==> config.mk <==
export PLATFORM = ihp-sg13g2
export DESIGN_NAME = packet_injector_flat
export DESIGN_NICKNAME = d
export VERILOG_FILES = /design/src/rtl/packet_injector_if.sv /design/src/rtl/packet_injector.sv /design/src/flat_wrapper.sv
export SDC_FILE = /design/constraint.sdc
export NUM_CORES = 1
export LEC_CHECK = 0
export ABC_AREA = 1
export BUFFER_PORTS_ARGS = -buffer_cell sg13g2_buf_2
export CAP_MARGIN = 20
export CORE_ASPECT_RATIO = 2
export CORE_UTILIZATION = 40
export CTS_BUF_LIST = sg13g2_buf_2
export DETAILED_ROUTE_END_ITERATION = 8
export GPL_ROUTABILITY_DRIVEN = 0
export GPL_TIMING_DRIVEN = 0
export PLACE_DENSITY = 0.61
export SYNTH_ARGS = -nofsm -noshare
export SYNTH_HDL_FRONTEND = slang
export SYNTH_SLANG_ARGS = --single-unit
==> constraint.sdc <==
create_clock -name clk -period 4.8 [get_ports clk]
set_clock_uncertainty 0.15 [all_clocks]
set_input_delay 0.24 -clock clk [delete_from_list [all_inputs] [get_ports clk]]
set_output_delay 0.24 -clock clk [all_outputs]
set_load 0.05 [all_outputs]
==> src/rtl/packet_injector_if.sv <==
// Injection-port bundle: packet request handshake, flit channel toward the
// router, credit return and status flags.
interface packet_injector_if #(
  parameter int num_vcs           = 4,
  parameter int buffer_size       = 8,
  parameter int max_payload_length = 4,
  parameter int flit_data_width   = 64,
  parameter int router_addr_width = 4
);
  localparam int vc_idx_width    = $clog2(num_vcs);
  localparam int len_width       = $clog2(max_payload_length + 1);
  localparam int flow_ctrl_width = 1 + vc_idx_width;
  localparam int channel_width   = 3 + vc_idx_width + flit_data_width;

  logic                         req_valid;
  logic                         req_ready;
  logic [vc_idx_width-1:0]      req_vc;
  logic [router_addr_width-1:0] req_dest;
  logic [len_width-1:0]         req_length;
  logic [flit_data_width-1:0]   req_data;
  logic [channel_width-1:0]     channel_out;
  logic [flow_ctrl_width-1:0]   flow_ctrl_in;
  logic                         busy;
  logic                         error;

  modport master (
    output req_valid, req_vc, req_dest, req_length, req_data, flow_ctrl_in,
    input  req_ready, channel_out, busy, error
  );

  modport slave (
    input  req_valid, req_vc, req_dest, req_length, req_data, flow_ctrl_in,
    output req_ready, channel_out, busy, error
  );
endinterface

==> src/rtl/packet_injector.sv <==
// Credit-based packet injector: turns one request into a head flit plus up to
// max_payload_length body flits, stalling per VC whenever credits run out.
module packet_injector #(
  parameter int num_vcs            = 4,
  parameter int buffer_size        = 8,
  parameter int max_payload_length = 4,
  parameter int flit_data_width    = 64,
  parameter int router_addr_width  = 4
) (
  input logic clk,
  input logic reset,
  packet_injector_if.slave bus
);
  localparam int vc_idx_width  = $clog2(num_vcs);
  localparam int len_width     = $clog2(max_payload_length + 1);
  localparam int cred_width    = $clog2(buffer_size + 1);
  localparam int channel_width = 3 + vc_idx_width + flit_data_width;

  typedef enum logic {IDLE, SEND} state_t;

  state_t                       state;
  logic                         ready_q;
  logic                         busy_q;
  logic                         error_q;
  logic [channel_width-1:0]     channel_q;
  logic [vc_idx_width-1:0]      cur_vc;
  logic [router_addr_width-1:0] cur_dest;
  logic [len_width-1:0]         cur_len;
  logic [flit_data_width-1:0]   cur_data;
  logic [len_width-1:0]         flit_idx;
  logic [cred_width-1:0]        credit [num_vcs];

  logic                         ret_valid;
  logic [vc_idx_width-1:0]      ret_vc;
  logic                         issue;
  logic                         is_head;
  logic                         is_tail;
  logic [flit_data_width-1:0]   flit_data;
  logic [num_vcs-1:0]           ret_hit;
  logic [num_vcs-1:0]           take_hit;

  assign {ret_valid, ret_vc} = bus.flow_ctrl_in;

  // Only the registered count gates issue, so a credit returned this cycle
  // cannot be spent until the next one.
  assign issue   = (state == SEND) && (credit[cur_vc] != '0);
  assign is_head = (flit_idx == '0);
  assign is_tail = (flit_idx == cur_len);

  always_comb begin
    flit_data = '0;
    if (is_head)
      flit_data[router_addr_width-1:0] = cur_dest;
    else
      flit_data = cur_data + flit_data_width'(flit_idx - len_width'(1));
  end

  always_comb begin
    ret_hit  = '0;
    take_hit = '0;
    for (int v = 0; v < num_vcs; v++) begin
      ret_hit[v]  = ret_valid && (ret_vc == vc_idx_width'(v));
      take_hit[v] = issue && (cur_vc == vc_idx_width'(v));
    end
  end

  always_ff @(posedge clk or posedge reset) begin
    if (reset) begin
      state     <= IDLE;
      ready_q   <= 1'b1;
      busy_q    <= 1'b0;
      channel_q <= '0;
      cur_vc    <= '0;
      cur_dest  <= '0;
      cur_len   <= '0;
      cur_data  <= '0;
      flit_idx  <= '0;
    end else begin
      channel_q <= '0;
      case (state)
        IDLE: begin
          if (bus.req_valid) begin
            cur_vc   <= bus.req_vc;
            cur_dest <= bus.req_dest;
            cur_len  <= bus.req_length;
            cur_data <= bus.req_data;
            flit_idx <= '0;
            state    <= SEND;
            ready_q  <= 1'b0;
            busy_q   <= 1'b1;
          end
        end
        SEND: begin
          if (issue) begin
            channel_q <= {1'b1, cur_vc, is_head, is_tail, flit_data};
            flit_idx  <= flit_idx + len_width'(1);
            if (is_tail) begin
              state   <= IDLE;
              ready_q <= 1'b1;
              busy_q  <= 1'b0;
            end
          end
        end
        default: state <= IDLE;
      endcase
    end
  end

  // A return and a spend on the same VC cancel; a return into a full counter
  // is dropped and latched as an overflow error.
  always_ff @(posedge clk or posedge reset) begin
    if (reset) begin
      error_q <= 1'b0;
      for (int v = 0; v < num_vcs; v++)
        credit[v] <= cred_width'(buffer_size);
    end else begin
      for (int v = 0; v < num_vcs; v++) begin
        if (ret_hit[v] && !take_hit[v]) begin
          if (credit[v] == cred_width'(buffer_size))
            error_q <= 1'b1;
          else
            credit[v] <= credit[v] + cred_width'(1);
        end else if (take_hit[v] && !ret_hit[v]) begin
          credit[v] <= credit[v] - cred_width'(1);
        end
      end
    end
  end

  assign bus.req_ready   = ready_q;
  assign bus.busy        = busy_q;
  assign bus.error       = error_q;
  assign bus.channel_out = channel_q;
endmodule
==> src/flat_wrapper.sv <==
// flat-port wrapper written by rule: the top's interface ports become plain ports
module packet_injector_flat 
#(
  parameter int num_vcs            = 4,
  parameter int buffer_size        = 8,
  parameter int max_payload_length = 4,
  parameter int flit_data_width    = 64,
  parameter int router_addr_width  = 4
)
  (clk, reset, bus_req_valid, bus_req_vc, bus_req_dest, bus_req_length, bus_req_data, bus_flow_ctrl_in, bus_req_ready, bus_channel_out, bus_busy, bus_error);
  packet_injector_if #(.num_vcs(num_vcs), .buffer_size(buffer_size), .max_payload_length(max_payload_length), .flit_data_width(flit_data_width), .router_addr_width(router_addr_width)) bus_i ();
  input logic clk;
  input logic reset;
  input wire logic [$bits(bus_i.req_valid)-1:0] bus_req_valid;
  input wire logic [$bits(bus_i.req_vc)-1:0] bus_req_vc;
  input wire logic [$bits(bus_i.req_dest)-1:0] bus_req_dest;
  input wire logic [$bits(bus_i.req_length)-1:0] bus_req_length;
  input wire logic [$bits(bus_i.req_data)-1:0] bus_req_data;
  input wire logic [$bits(bus_i.flow_ctrl_in)-1:0] bus_flow_ctrl_in;
  output wire logic [$bits(bus_i.req_ready)-1:0] bus_req_ready;
  output wire logic [$bits(bus_i.channel_out)-1:0] bus_channel_out;
  output wire logic [$bits(bus_i.busy)-1:0] bus_busy;
  output wire logic [$bits(bus_i.error)-1:0] bus_error;
  assign bus_i.req_valid = bus_req_valid;
  assign bus_i.req_vc = bus_req_vc;
  assign bus_i.req_dest = bus_req_dest;
  assign bus_i.req_length = bus_req_length;
  assign bus_i.req_data = bus_req_data;
  assign bus_i.flow_ctrl_in = bus_flow_ctrl_in;
  assign bus_req_ready = bus_i.req_ready;
  assign bus_channel_out = bus_i.channel_out;
  assign bus_busy = bus_i.busy;
  assign bus_error = bus_i.error;
  packet_injector #(.num_vcs(num_vcs), .buffer_size(buffer_size), .max_payload_length(max_payload_length), .flit_data_width(flit_data_width), .router_addr_width(router_addr_width)) u_core (.clk(clk), .reset(reset), .bus(bus_i));
endmodule
======== Word-level counts from Yosys, hierarchy flattened ========
Cells that the tools add are included.
storage, ports and cells
  register bits ........................... 165
  logic and storage cells ................. 128
  output and inout port bits .............. 72
cells by class
  muxes and demuxes ....................... 42
  add/subtract/negate cells ............... 11
  eq/ne operators ......................... 18
  reduce and logical (&&, ||, !) cells .... 40
  bitwise logic cells ..................... 2
  order comparisons ....................... 1
operators with widths
  operator                                          number
  2-to-1 mux 69 bit                                 2
  adder 64 bit                                      1
  2-to-1 mux 4 bit                                  15
  2-to-1 mux 60 bit                                 1
  logical AND 1 bit                                 17
  2-to-1 mux 1 bit                                  17
  adder 4 x 1 -> 4 bit, second input constant       4
  == test 4 bit, second input constant              4
  subtractor 4 x 1 -> 4 bit, second input constant  4
  inequality test 2 bit, second input constant      7
  AND reduction 2 bit                               6
  binary-select mux 4 bit (select 2 bit)            1
  == test 2 bit, second input constant              4
  logical NOT 1 bit                                 8
  nonzero test 2 bit                                4
  2-to-1 mux 3 bit                                  2
  one-hot mux 1 bit (2 select lines)                3
  one-hot mux 3 bit (2 select lines)                1
  == test 2 x 1 -> 1 bit, second input constant     2
  logical NOT 2 bit                                 2
  nonzero test 4 bit                                1
  subtractor 3 x 1 -> 4 bit, second input constant  1
  adder 3 x 1 -> 3 bit, second input constant       1
  == test 3 bit                                     1
  5 further kinds                                   5

======== Logic depth before layout (Yosys ltp) ========
Gate-level depths: netlist of the first run.
  word-level depth ........................ 16
  mapped depth ............................ 38
  depth with buffers taken out ............ 37

======== Worst setup path after synthesis of the first run ========
Ideal clock, no wire load.
  kind .................................... reg2reg
  start point ............................. reg u_core.flit_idx[0]
  end point ............................... reg u_core.channel_q[57] (netlist: u_core.bus.channel_out[57])
  data arrival time ....................... 2.271 ns
  slack ................................... 2.258 ns
  path buffers ............................ 1
  period minus slack after synthesis ...... 2.542 ns
  cell stages (with the launch flop) ...... 35
  cell sequence ........................... dfrbpq_1 > buf_16 > nor2_2 > nand2_2 > xnor2_1 > nor2_2 > nand3_1 > nand2_2 > nand2_2 > nand3_1 > nand3_1 > nand2_2 > nand2_2 > nand2_2 > nand2_2 > nand2_1 > nand2_2 > nand2_2 > nand2_2 > nand2_1 > nand2_2 > nand2_2 > nand2_2 > nand2_1 > nand2_2 > nand2_2 > nand2_2 > nand2_1 > nand2_2 > nand2_2 > nand2_2 > nand2_1 > nand3_1 > nand3_1 > a21oi_2
between the ends
  longest elaborated chain between the ends .. 5
ends and longest elaborated chain
  element                    RTL line               text
  start, declared            packet_injector.sv:30  logic [len_width-1:0] flit_idx;
  start signal, assigned     packet_injector.sv:96  flit_idx <= flit_idx + len_width'(1);
  subtractor 3 x 1 -> 4 bit  packet_injector.sv:55  flit_data = cur_data + flit_data_width'(flit_idx - len_width'(1));
  adder 64 bit               packet_injector.sv:55
  2-to-1 mux 60 bit *        packet_injector.sv:52  if (is_head)
  2-to-1 mux 69 bit *        packet_injector.sv:94  if (issue) begin
  2-to-1 mux 69 bit *        packet_injector.sv:80  case (state)
  end signal, assigned       packet_injector.sv:95  channel_q <= {1'b1, cur_vc, is_head, is_tail, flit_data};
  end, declared              packet_injector.sv:25  logic [channel_width-1:0] channel_q;
Mark *: on every way between the ends. The rest lies on a longest branch, timed or not.
A chain may end at the register's enable or synchronous reset.

======== Worst setup path after layout of the first run ========
  start point ............................. reg u_core.flit_idx[0]
  end point ............................... reg u_core.channel_q[61] (netlist: u_core.bus.channel_out[61])
The elaborated chain is that of the path after synthesis.

==> impl_metrics.csv, run 1 <==
group,metric,value,unit
layout,nNetsFinal,1642,
synth,ys_seq_area_share,45.8,%
sta,fin_crit,4.43,ns
floorplan,io_pins,151,
floorplan,coreArea,43700,sq um
layout,final_util,48.6,%
synth,synthMuxAreaShare,1.34,%
clock_network,cts_max_level,5,
global_routing,grt_pass1_vias,8670,
setup_path,end_kind,"flip-flop",
layout,fin_cells,1566,
sta,maxSlewHeadroom,80.4,%
global_routing,grt_max_degree,17,
floorplan,die_area,61000,sq um
global_routing,overflow,0,
min_path,hold_path.class,"input pin to flip-flop",
clock_network,clk_pin_slew,0.07,ns
sta,worstMarginPinSlew,0.492,ns
global_routing,grtUsageTotal,9.01,%
sta,rsz0062_at_grt,"false",
setup_path,cp_slowest_cell,"dfrbpq_1",
setup_path,crit_top_cell,"buf_2",
setup_path,crit_start,"u_core.flit_idx[0]$_DFFE_PP0P_",
drt,ant_nets,0,
floorplan,num_tap_cells,0,
layout,area_delta_synth_final,20.2,%
floorplan,initial_core_util,40.4,%
synth,synth_cell_type_count,33,
synth,synth_area_leaders,"dfrbpq_1, xnor2_1, a21oi_1",
synth,synth_compound_area_share,12.3,%
min_path,min_from,"bus_flow_ctrl_in[2]",
clock_network,cts_num_sinks,165,
sta,setup_viol,0,
sta,max_freq,226,MHz
floorplan,fp.dieW,184,um
sta,fin_ws,0.371,ns
clock_network,cts_buffer_depth,3,
global_routing,antenna_found_initial,1,
setup_path,worst-path-max-fanout,8,
sta,final_max_slew_viol_count,0,
place,dp_cells,1435,
drt,first_iter_violations,499,
synth,synth_comb_area_leader,"simple AND/OR/NAND/NOR gates",
synth,netlist.area_leader.share,45.8,%
drt,via_count,8805,
place,dp_slack,-0.605,ns
sta,drv_fanout,1,
drt,wirelength,40.6,mm
synth,syn-mean-instance-area,14.5,sq um
synth,synth_cells,1221,
setup_path,critPathArrivalTime,4.63,ns
place,io_buffer_count,150,
synth,synth_top_cell_by_area,"dfrbpq_1",
clock_network,root_buffer,"buf_2",
drt,wl_metal4,1.68,mm
global_routing,grt_pass1_wl,61.4,mm
layout,antenna_cells,0,
power,powerDensity,352,nW/um^2
synth,synth_warnings,1,
drt,drc,0,
power,p_leak,1520,nW
drt,wl_per_cell,26.0,um
flow_run,drv_cap,0,
synth,synthSimpleGateAreaFrac,20.6,%
sta,finalCritPeriodShare,92.3,%
synth,synth_seq_cells,165,
synth,synth_xor_area_share,10.8,%
status,violations,"fanout limit",
sta,finalHoldViolations,0,
synth,syn_area,17700,sq um
setup_path,worstSetupPathType,"flip-flop to flip-flop",
setup_path,regToRegStartpoint,"u_core.flit_idx[0]$_DFFE_PP0P_",
setup_path,worstPathRequired,5.00,ns
setup_path,start_kind,"flip-flop",
status,status,"finished, violations left",
clock_network,cts_tree,"done",
sta,hold_slack,0.0940,ns
power,ir_worst_vdd,6.17,mV
clock_network,cts_buffers,49,
synth,syn_nets,1300,
drt,via_per_inst,5.62,
layout,drive_gt1_share,20.4,%
drt,metal3_wirelength,15.4,mm
floorplan,die_h,332,um
clock_network,clk-insertion-delay-late,0.49,ns
place,hpwl,32.6,mm
setup_path,slowest_delay,0.22,ns
floorplan,std_cell_rows,78,
drt,dr.pass1.iters,5,
drt,metal2_length,23.5,mm
[synth_stat cells]
| master | number |
|---|---|
| inv_1 | 195 |
| nor2_1 | 195 |
| dfrbpq_1 | 165 |
| a21oi_1 | 156 |
| xnor2_1 | 122 |
| nand2_2 | 76 |
| o21ai_1 | 71 |
| nand2_1 | 65 |
| nand3_1 | 32 |
| buf_1 | 28 |
| and2_1 | 16 |
| nor3_1 | 15 |
| mux2_1 | 13 |
| xor2_1 | 9 |
| nor2b_1 | 8 |
| buf_4 | 7 |
| buf_8 | 6 |
| a21oi_2 | 5 |
| nor2_2 | 5 |
| buf_2 | 4 |
| nand2b_1 | 4 |
| nand4_1 | 4 |
| nor4_1 | 4 |
| and3_1 | 3 |
| nand2b_2 | 3 |
| a21o_1 | 2 |
| inv_2 | 2 |
| a22oi_1 | 1 |
| buf_16 | 1 |
| inv_4 | 1 |
| inv_8 | 1 |
| nand3b_1 | 1 |
| or2_2 | 1 |
[cell families (layout without fill, tap and decap cells)]
| group | after synthesis | count (layout) |
|---|---|---|
| buf+inv | 245 | 590 |
| flops | 165 | 165 |
| simple gates | 432 | 432 |
| compound gates | 235 | 235 |
| xor+xnor | 131 | 131 |
| mux | 13 | 13 |
[repair_timing]
item,in CTS,in global routing
endpoints found under the setup margin,18,11
hold buffers,76,1
gates resized for setup,6,3
endpoints found under the hold margin,76,1
setup buffers,0,0
[layout by cell type, fill, tap and decap left out, drive strengths merged]
cell,n
and3,3
nand3,32
nor3,15
nand2,141
dlygate4sd3,77
a21oi,161
nor2b,8
a21o,2
nand3b,1
nand4,4
inv,204
or2,1
mux2,13
buf,309
nand2b,7
nor2,200
a22oi,1
dfrbpq,165
nor4,4
o21ai,71
and2,16
xnor2,122
xor2,9
[where the power goes]
| part | internal, W | switching, W |
|---|---|---|
| clock network | 0.000205 | 0.000336 |
| registers | 0.00272 | 0.000262 |
| logic | 0.00145 | 0.00251 |
[final timing paths]
path | to | slack [ns] | cells after the start
worst min-delay path | u_core.credit[14]$_DFFE_PP0P_ | 0.09 | 7
worst max-delay path | u_core.bus.channel_out[61]$_DFF_PP0_ | 0.37 | 30
worst min register to register | u_core.bus.channel_out[0]$_DFF_PP0_ | 0.14 | 2
worst max register to register | u_core.bus.channel_out[61]$_DFF_PP0_ | 0.37 | 30
min in group asynchronous | u_core.cur_data[39]$_DFFE_PP0P_ | 0.23 | 4
max in group asynchronous | u_core.bus.channel_out[58]$_DFF_PP0_ | 3.45 | 7
[through the flow]
step | cell area, sq um | setup TNS (ns) | power, W
detailed placement | 19500 | -6.50 | 0.00692
finish | 21200 | 0 | 0.00748
CTS | 21200 | 0 | 0.00751
global route | 21200 | 0 | 0.00804
floorplan | 17700 | 0 | 0.00589
global placement | 19000 | 0 | 0.00682
[critical path, delay by kind of cell, from the launching register on]
family,cells,cell delay (ns)
flip-flops,1,0.22
buffers and inverters,21,3.01
AO/OA/AOI/OAI,3,0.29
AND/OR/NAND/NOR,6,0.62
[state kept, by name, indices dropped and copies added, names as in the netlist]
name / flops
u_core.cur_len: 3
u_core.bus.error: 1
u_core.state: 1
u_core.bus.channel_out: 69
u_core.cur_vc: 2
u_core.cur_dest: 4
u_core.flit_idx: 3
u_core.bus.busy: 1
u_core.bus.req_ready: 1
u_core.credit: 16
u_core.cur_data: 64
[layer usage]
layer | up-vias | share of wire, % | global-route usage (%)
Metal5 | - | 0.044 | 0
Metal4 | 2 | 4.1 | 0.0501
Metal3 | 216 | 38 | 12.3
Metal2 | 3942 | 58 | 25.0
Metal1 | 4645 | - | -
[final cells by class]
type	count	area, sq um
fill	2669	22500
sequential	165	8080
multi-input combinational	811	7950
timing repair buffer	291	3100
inverter	199	1100
buffer	46	528
clock buffer	49	445
clock inverter	5	27.2
No activity file was read; power rests on OpenSTA's default activity.
==> inputs of run 2 (changes only) <==
--- a/config.mk
+++ b/config.mk
@@ -8,13 +8,16 @@
 export ABC_AREA = 1
 export BUFFER_PORTS_ARGS = -buffer_cell sg13g2_buf_2
 export CAP_MARGIN = 20
+export CELL_PAD_IN_SITES_DETAIL_PLACEMENT = 0
+export CELL_PAD_IN_SITES_GLOBAL_PLACEMENT = 1
 export CORE_ASPECT_RATIO = 2
-export CORE_UTILIZATION = 40
+export CORE_UTILIZATION = 36
 export CTS_BUF_LIST = sg13g2_buf_2
 export DETAILED_ROUTE_END_ITERATION = 8
 export GPL_ROUTABILITY_DRIVEN = 0
 export GPL_TIMING_DRIVEN = 0
-export PLACE_DENSITY = 0.61
+export MAX_ROUTING_LAYER = Metal4
+export PLACE_DENSITY = 0.68
 export SYNTH_ARGS = -nofsm -noshare
 export SYNTH_HDL_FRONTEND = slang
 export SYNTH_SLANG_ARGS = --single-unit
==> run 2 against run 1 <==
The flow still finishes with violations (fanout limit). Cell count is the same. Combinational power is 1% higher. Sequential share of layout area about the same. Design area about the same. Wire length grew 4.4%. First-iteration DRC count is 13% lower. Via count down 1.4%. Clock power grew 0.9%. Core utilization shrank 4.7 points. Total power grew 0.63%. Sequential power hardly changed. Die area rose by 9.4%. Largest cell class unchanged.
==> impl_metrics.csv, run 2 (synthesis results as in run 1) <==
group,metric,value,unit
setup_path,slowest_delay,0.22,ns
place,dp_slack,-0.712,ns
setup_path,worstSetupPathType,"flip-flop to flip-flop",
drt,ant_nets,0,
drt,via_count,8680,
sta,rsz0062_at_grt,"false",
layout,design_area,21200,sq um
drt,dr.pass1.iters,5,
drt,wirelength,42.4,mm
layout,drive_gt1_share,20.5,%
layout,multi_input_area,7950,sq um
floorplan,io_pins,151,
setup_path,cpLargestDelayFamily,"buffers and inverters",
layout,area_delta_synth_final,20.2,%
setup_path,crit_top_cell,"buf_2",
clock_network,root_buffer,"buf_2",
clock_network,clk-insertion-delay-late,0.49,ns
clock_network,postCtsSetupBuffers,0,
floorplan,num_tap_cells,0,
global_routing,grt_pass1_wl,63.8,mm
floorplan,die_h,348,um
min_path,hold_path.class,"input pin to flip-flop",
power,power_frac_comb,53.1,%
global_routing,antenna_found_initial,1,
clock_network,cts_buffers,49,
clock_network,clk_pin_slew,0.07,ns
sta,worstMarginPinSlew,0.431,ns
clock_network,cts_tree,"done",
power,ir_worst_vdd,5.93,mV
drt,metal2_length,25.4,mm
sta,final_max_slew_viol_count,0,
sta,maxSlewHeadroom,82.8,%
clock_network,cts_max_level,5,
setup_path,worst-path-max-fanout,8,
sta,drv_fanout,1,
clock_network,cts_buffer_depth,3,
place,hpwl,34.5,mm
global_routing,grt_pass1_vias,8875,
sta,fin_crit,4.49,ns
setup_path,critPathArrivalTime,4.69,ns
power,intPower,0.00438,W
sta,max_freq,223,MHz
setup_path,worstPathRequired,5.00,ns
layout,layout_commonest_cell,"buf_2",
place,post_dp_cell_area,19500,sq um
sta,finalHoldViolations,0,
place,io_buffer_count,150,
setup_path,end_kind,"flip-flop",
power,switching_power,0.00315,W
floorplan,coreArea,48400,sq um
layout,final_cell_mix,"buf_2, inv_1, nor2_1",
drt,via_per_inst,5.54,
layout,largest_reg_flops,69,
sta,setup_viol,0,
global_routing,grtUsageTotal,11.9,%
layout,seqCellArea,8080,sq um
floorplan,die_area,66700,sq um
setup_path,start_kind,"flip-flop",
power,seqPwrFrac,39.6,%
global_routing,grt_max_degree,17,
sta,finalCritPeriodShare,93.5,%
layout,nNetsFinal,1641,
clock_network,cts_num_sinks,165,
drt,metal3_wirelength,15.9,mm
floorplan,fp.dieW,192,um
power,switching_share,41.9,%
setup_path,cp_slowest_cell,"dfrbpq_1",
floorplan,initial_core_util,36.5,%
floorplan,std_cell_rows,82,
drt,wl_metal4,1.12,mm
drt,wl_per_cell,27.1,um
flow_run,drv_cap,0,
status,status,"finished, violations left",
layout,fillCellCount,3088,
power,powerDensity,355,nW/um^2
layout,fin_cells,1566,
setup_path,crit_buf_inv,21,
sta,fin_ws,0.312,ns
power,p_leak,1790,nW
place,dp_cells,1435,
status,violations,"fanout limit",
global_routing,overflow,0,
drt,first_iter_violations,432,
drt,drc,0,
power,clkPwrFrac,7.3,%
drt,top_layer,"Metal4",
[run 2: cell count changes in the layout (fill, tap and decap cells not counted), sizes merged]
cell,change
antennanp,+1
dlygate4sd3,-1
[run 2: final cells by class]
type	count	area share [%]
clock buffers	49	2.09
plain buffers	46	2.49
inverters	199	5.21
clock inverters	5	0.128
multi-input cells	811	37.4
flip-flops and latches	165	38.1
diodes	1	0.0256
repair buffers	290	14.5
[run 2: metal layers]
layer / GRT usage (%) / vias to the layer above
Metal4: 0.202 / 0
Metal3: 11.6 / 150
Metal1: - / 4640
Metal2: 23.9 / 3890
Metal5: - / -
[run 2: through the flow]
step | TNS [ns] | power, W | hold slack, ns | utilization [%]
floorplan | 0 | 0.00589 | 0.120 | -
global placement | 0 | 0.00690 | 0.134 | 39.3
detailed placement | -8.13 | 0.00698 | 0.137 | 40.3
CTS | 0 | 0.00758 | 0.00405 | 43.8
global route | 0 | 0.00809 | 0.0129 | 43.9
finish | 0 | 0.00753 | 0.0585 | 43.9
[run 2: power groups by stage]
| stage | registers [W] | logic (W) | clock network [W] |
|---|---|---|---|
| floorplan | 0.00333 | 0.00255 | 0 |
| global route | 0.00302 | 0.00445 | 0.000623 |
| finish | 0.00298 | 0.00400 | 0.000547 |
| detailed placement | 0.00302 | 0.00396 | 0 |
| global placement | 0.00304 | 0.00385 | 0 |
| CTS | 0.00299 | 0.00403 | 0.000562 |
[run 2: what timing repair did]
item | 4_1_cts | 5_1_grt
setup endpoints to repair | 21 | 10
hold endpoints to repair | 75 | 2
hold buffers | 75 | 1
gates cloned | 0 | 0
resized for setup | 7 | 3
[run 2: worst reg2reg max path, delay by kind of cell, from the launching register on]
family                 cells  stage delay, ns
AO/OA/AOI/OAI              3            0.34
buffers and inverters     21            3.01
flip-flops                 1            0.22
AND/OR/NAND/NOR            6            0.66
[run 2: path summary, 6_finish.rpt]
kind                                                startpoint                                   end  slack (ns)  cells past startpoint
worst max-delay path            u_core.flit_idx[0]$_DFFE_PP0P_  u_core.bus.channel_out[57]$_DFF_PP0_        0.31                     30
min in group asynchronous                                reset  u_core.bus.channel_out[39]$_DFF_PP0_        0.18                      4
worst min-delay path                             bus_req_valid       u_core.cur_data[63]$_DFFE_PP0P_        0.06                      4
max in group asynchronous                                reset  u_core.bus.channel_out[56]$_DFF_PP0_        3.42                      7
worst min register to register  u_core.cur_dest[0]$_DFFE_PP0P_        u_core.cur_dest[0]$_DFFE_PP0P_        0.15                      2
worst max register to register  u_core.flit_idx[0]$_DFFE_PP0P_  u_core.bus.channel_out[57]$_DFF_PP0_        0.31                     30
==> inputs of run 3 (changes only) <==
==> constraint.sdc (replaced) <==
create_clock -name clk -period 4.3 [get_ports clk]
set_clock_uncertainty 0.15 [all_clocks]
set_input_delay 0.215 -clock clk [delete_from_list [all_inputs] [get_ports clk]]
set_output_delay 0.215 -clock clk [all_outputs]
set_load 0.05 [all_outputs]
==> run 3 against run 2 <==
The run still ends with fanout limit unresolved. Sequential power increased by 12%. Maximum frequency rose by 13%. Critical path depth unchanged. Sequential share of layout area shrank 0.12 points. Worst setup slack improved by 0.023 ns. Register-to-register slack better by 0.02 ns. Total power up 12%. Die area is the same. Via count is 0.18% lower. Non-clock buffer count increased by 1. Core utilization increased by 0.14 points. Cell count is essentially flat.
==> impl_metrics.csv, run 3 (synthesis results as in run 1) <==
group,metric,value,unit
floorplan,fp.dieW,192,um
clock_network,cts_tree,"done",
drt,ant_nets,0,
sta,final_max_slew_viol_count,0,
drt,wirelength,42.5,mm
drt,wl_per_cell,27.1,um
setup_path,worstSetupPathType,"flip-flop to flip-flop",
floorplan,die_area,66700,sq um
layout,layout_commonest_cell,"buf_2",
clock_network,clk_pin_slew,0.07,ns
place,io_buffer_count,150,
layout,drive_gt1_share,20.6,%
drt,via_per_inst,5.53,
setup_path,slowest_delay,0.22,ns
clock_network,cts_buffers,49,
setup_path,end_kind,"flip-flop",
status,violations,"fanout limit",
clock_network,cts_num_sinks,165,
global_routing,grtUsageTotal,11.9,%
clock_network,cts_buffer_depth,3,
global_routing,antenna_found_initial,1,
sta,drv_fanout,1,
setup_path,rrSetupSlack,0.33,ns
clock_network,postCtsSetupBuffers,0,
clock_network,root_buffer,"buf_2",
min_path,hold_depth,7,
min_path,min_from,"bus_flow_ctrl_in[2]",
sta,maxSlewHeadroom,83.1,%
sta,fin_ws,0.334,ns
floorplan,io_pins,151,
layout,largest_reg_flops,69,
status,status,"finished, violations left",
drt,via_count,8664,
min_path,hold_path.class,"input pin to flip-flop",
sta,setup_viol,0,
layout,area_delta_synth_final,20.6,%
floorplan,std_cell_rows,82,
setup_path,regToRegStartpoint,"u_core.flit_idx[0]$_DFFE_PP0P_",
sta,rsz0062_at_grt,"false",
layout,fillCellCount,3081,
clock_network,clk-insertion-delay-late,0.49,ns
flow_run,drv_cap,0,
power,ir_worst_vdd,6.62,mV
setup_path,reg2reg_depth,30,
floorplan,num_tap_cells,0,
setup_path,worst-path-max-fanout,8,
drt,dr.pass1.iters,4,
layout,final_util,44.0,%
clock_network,cts_max_level,5,
floorplan,die_h,348,um
setup_path,crit_top_cell,"buf_4",
place,hpwl,34.5,mm
sta,finalHoldViolations,0,
power,powerDensity,396,nW/um^2
sta,max_freq,252,MHz
layout,final_cell_mix,"buf_2, inv_1, nor2_1",
global_routing,grt_pass1_vias,8880,
sta,finalCritPeriodShare,92.2,%
setup_path,r2r-end,"u_core.bus.channel_out[57]$_DFF_PP0_",
floorplan,initial_core_util,36.5,%
drt,first_iter_violations,460,
setup_path,critPathArrivalTime,4.17,ns
floorplan,coreArea,48400,sq um
sta,fin_crit,3.97,ns
global_routing,grt_max_degree,17,
place,dp_cells,1435,
power,p_leak,1790,nW
global_routing,grt_pass1_wl,64.0,mm
sta,tns,0,ns
drt,drc,0,
place,dp_slack,-1.21,ns
setup_path,worstPathRequired,4.50,ns
layout,nNetsFinal,1642,
setup_path,crit_start,"u_core.flit_idx[0]$_DFFE_PP0P_",
min_path,holdPathEnd,"u_core.credit[14]$_DFFE_PP0P_",
setup_path,cp_slowest_cell,"dfrbpq_1",
sta,worstMarginPinSlew,0.424,ns
setup_path,start_kind,"flip-flop",
global_routing,overflow,0,
layout,fin_cells,1567,
-- run 3: changes by cell type in the layout (fill, tap and decap cells not counted), sizes merged --
cell / before / now
dlygate4sd3: 76 / 77
-- run 3: repair_timing --
| item | in CTS | in global routing |
|---|---|---|
| hold buffers | 76 | 1 |
| pin swaps | 0 | 0 |
| hold endpoints to repair | 77 | 1 |
| gates resized for setup | 14 | 6 |
| endpoints found under the setup margin | 26 | 11 |
-- run 3: stage by stage --
stage | area, sq um | power, W | hold slack [ns]
3_5_place_dp | 19500 | 0.00779 | 0.137
4_1_cts | 21200 | 0.00847 | 0.0237
6_report | 21300 | 0.00843 | 0.0913
3_3_place_gp | 19000 | 0.00770 | 0.134
5_1_grt | 21300 | 0.00906 | 0.0145
2_1_floorplan | 17700 | 0.00657 | 0.120
-- run 3: report_power, final --
group          total, W  switching, W  internal, W
clock          0.000612      0.000381     0.000229
sequential      0.00333      0.000294      0.00304
combinational   0.00448       0.00284      0.00164
-- run 3: per-layer routing --
layer,global-route usage (%),vias to the layer above,wire length (um)
Metal1,-,4649,-
Metal4,0.202,0,1150
Metal2,23.9,3871,25500
Metal5,-,-,0
Metal3,11.6,144,15900
-- run 3: area by class of cell --
class	count	area, sq um	area share [%]
sequential	165	8080	38.0
multi-input combinational	811	7950	37.3
timing repair buffer	291	3150	14.8
inverter	199	1100	5.19
buffer	46	528	2.48
clock buffer	49	445	2.09
clock inverter	5	27.2	0.128
antenna	1	5.44	0.0256
-- run 3: critical path, delay by kind of cell, from the launching register on --
family / cells / cell delay [ns]
buffers and inverters: 21 / 2.59
AND/OR/NAND/NOR: 6 / 0.59
flip-flops: 1 / 0.22
AO/OA/AOI/OAI: 3 / 0.31
-- run 3: worst max-delay path by stage --
stage          cells after the start                                   end  slack (ns)
6_report                          30  u_core.bus.channel_out[57]$_DFF_PP0_        0.33
5_1_grt                           30  u_core.bus.channel_out[57]$_DFF_PP0_        0.03
4_1_cts                           30  u_core.bus.channel_out[57]$_DFF_PP0_        0.01
3_5_place_dp                      30  u_core.bus.channel_out[57]$_DFF_PP0_       -1.21
3_3_place_gp                       2          u_core.credit[5]$_DFFE_PP0P_       -0.33
2_1_floorplan                      1           u_core.bus.busy$_DFFE_PP0P_        0.92
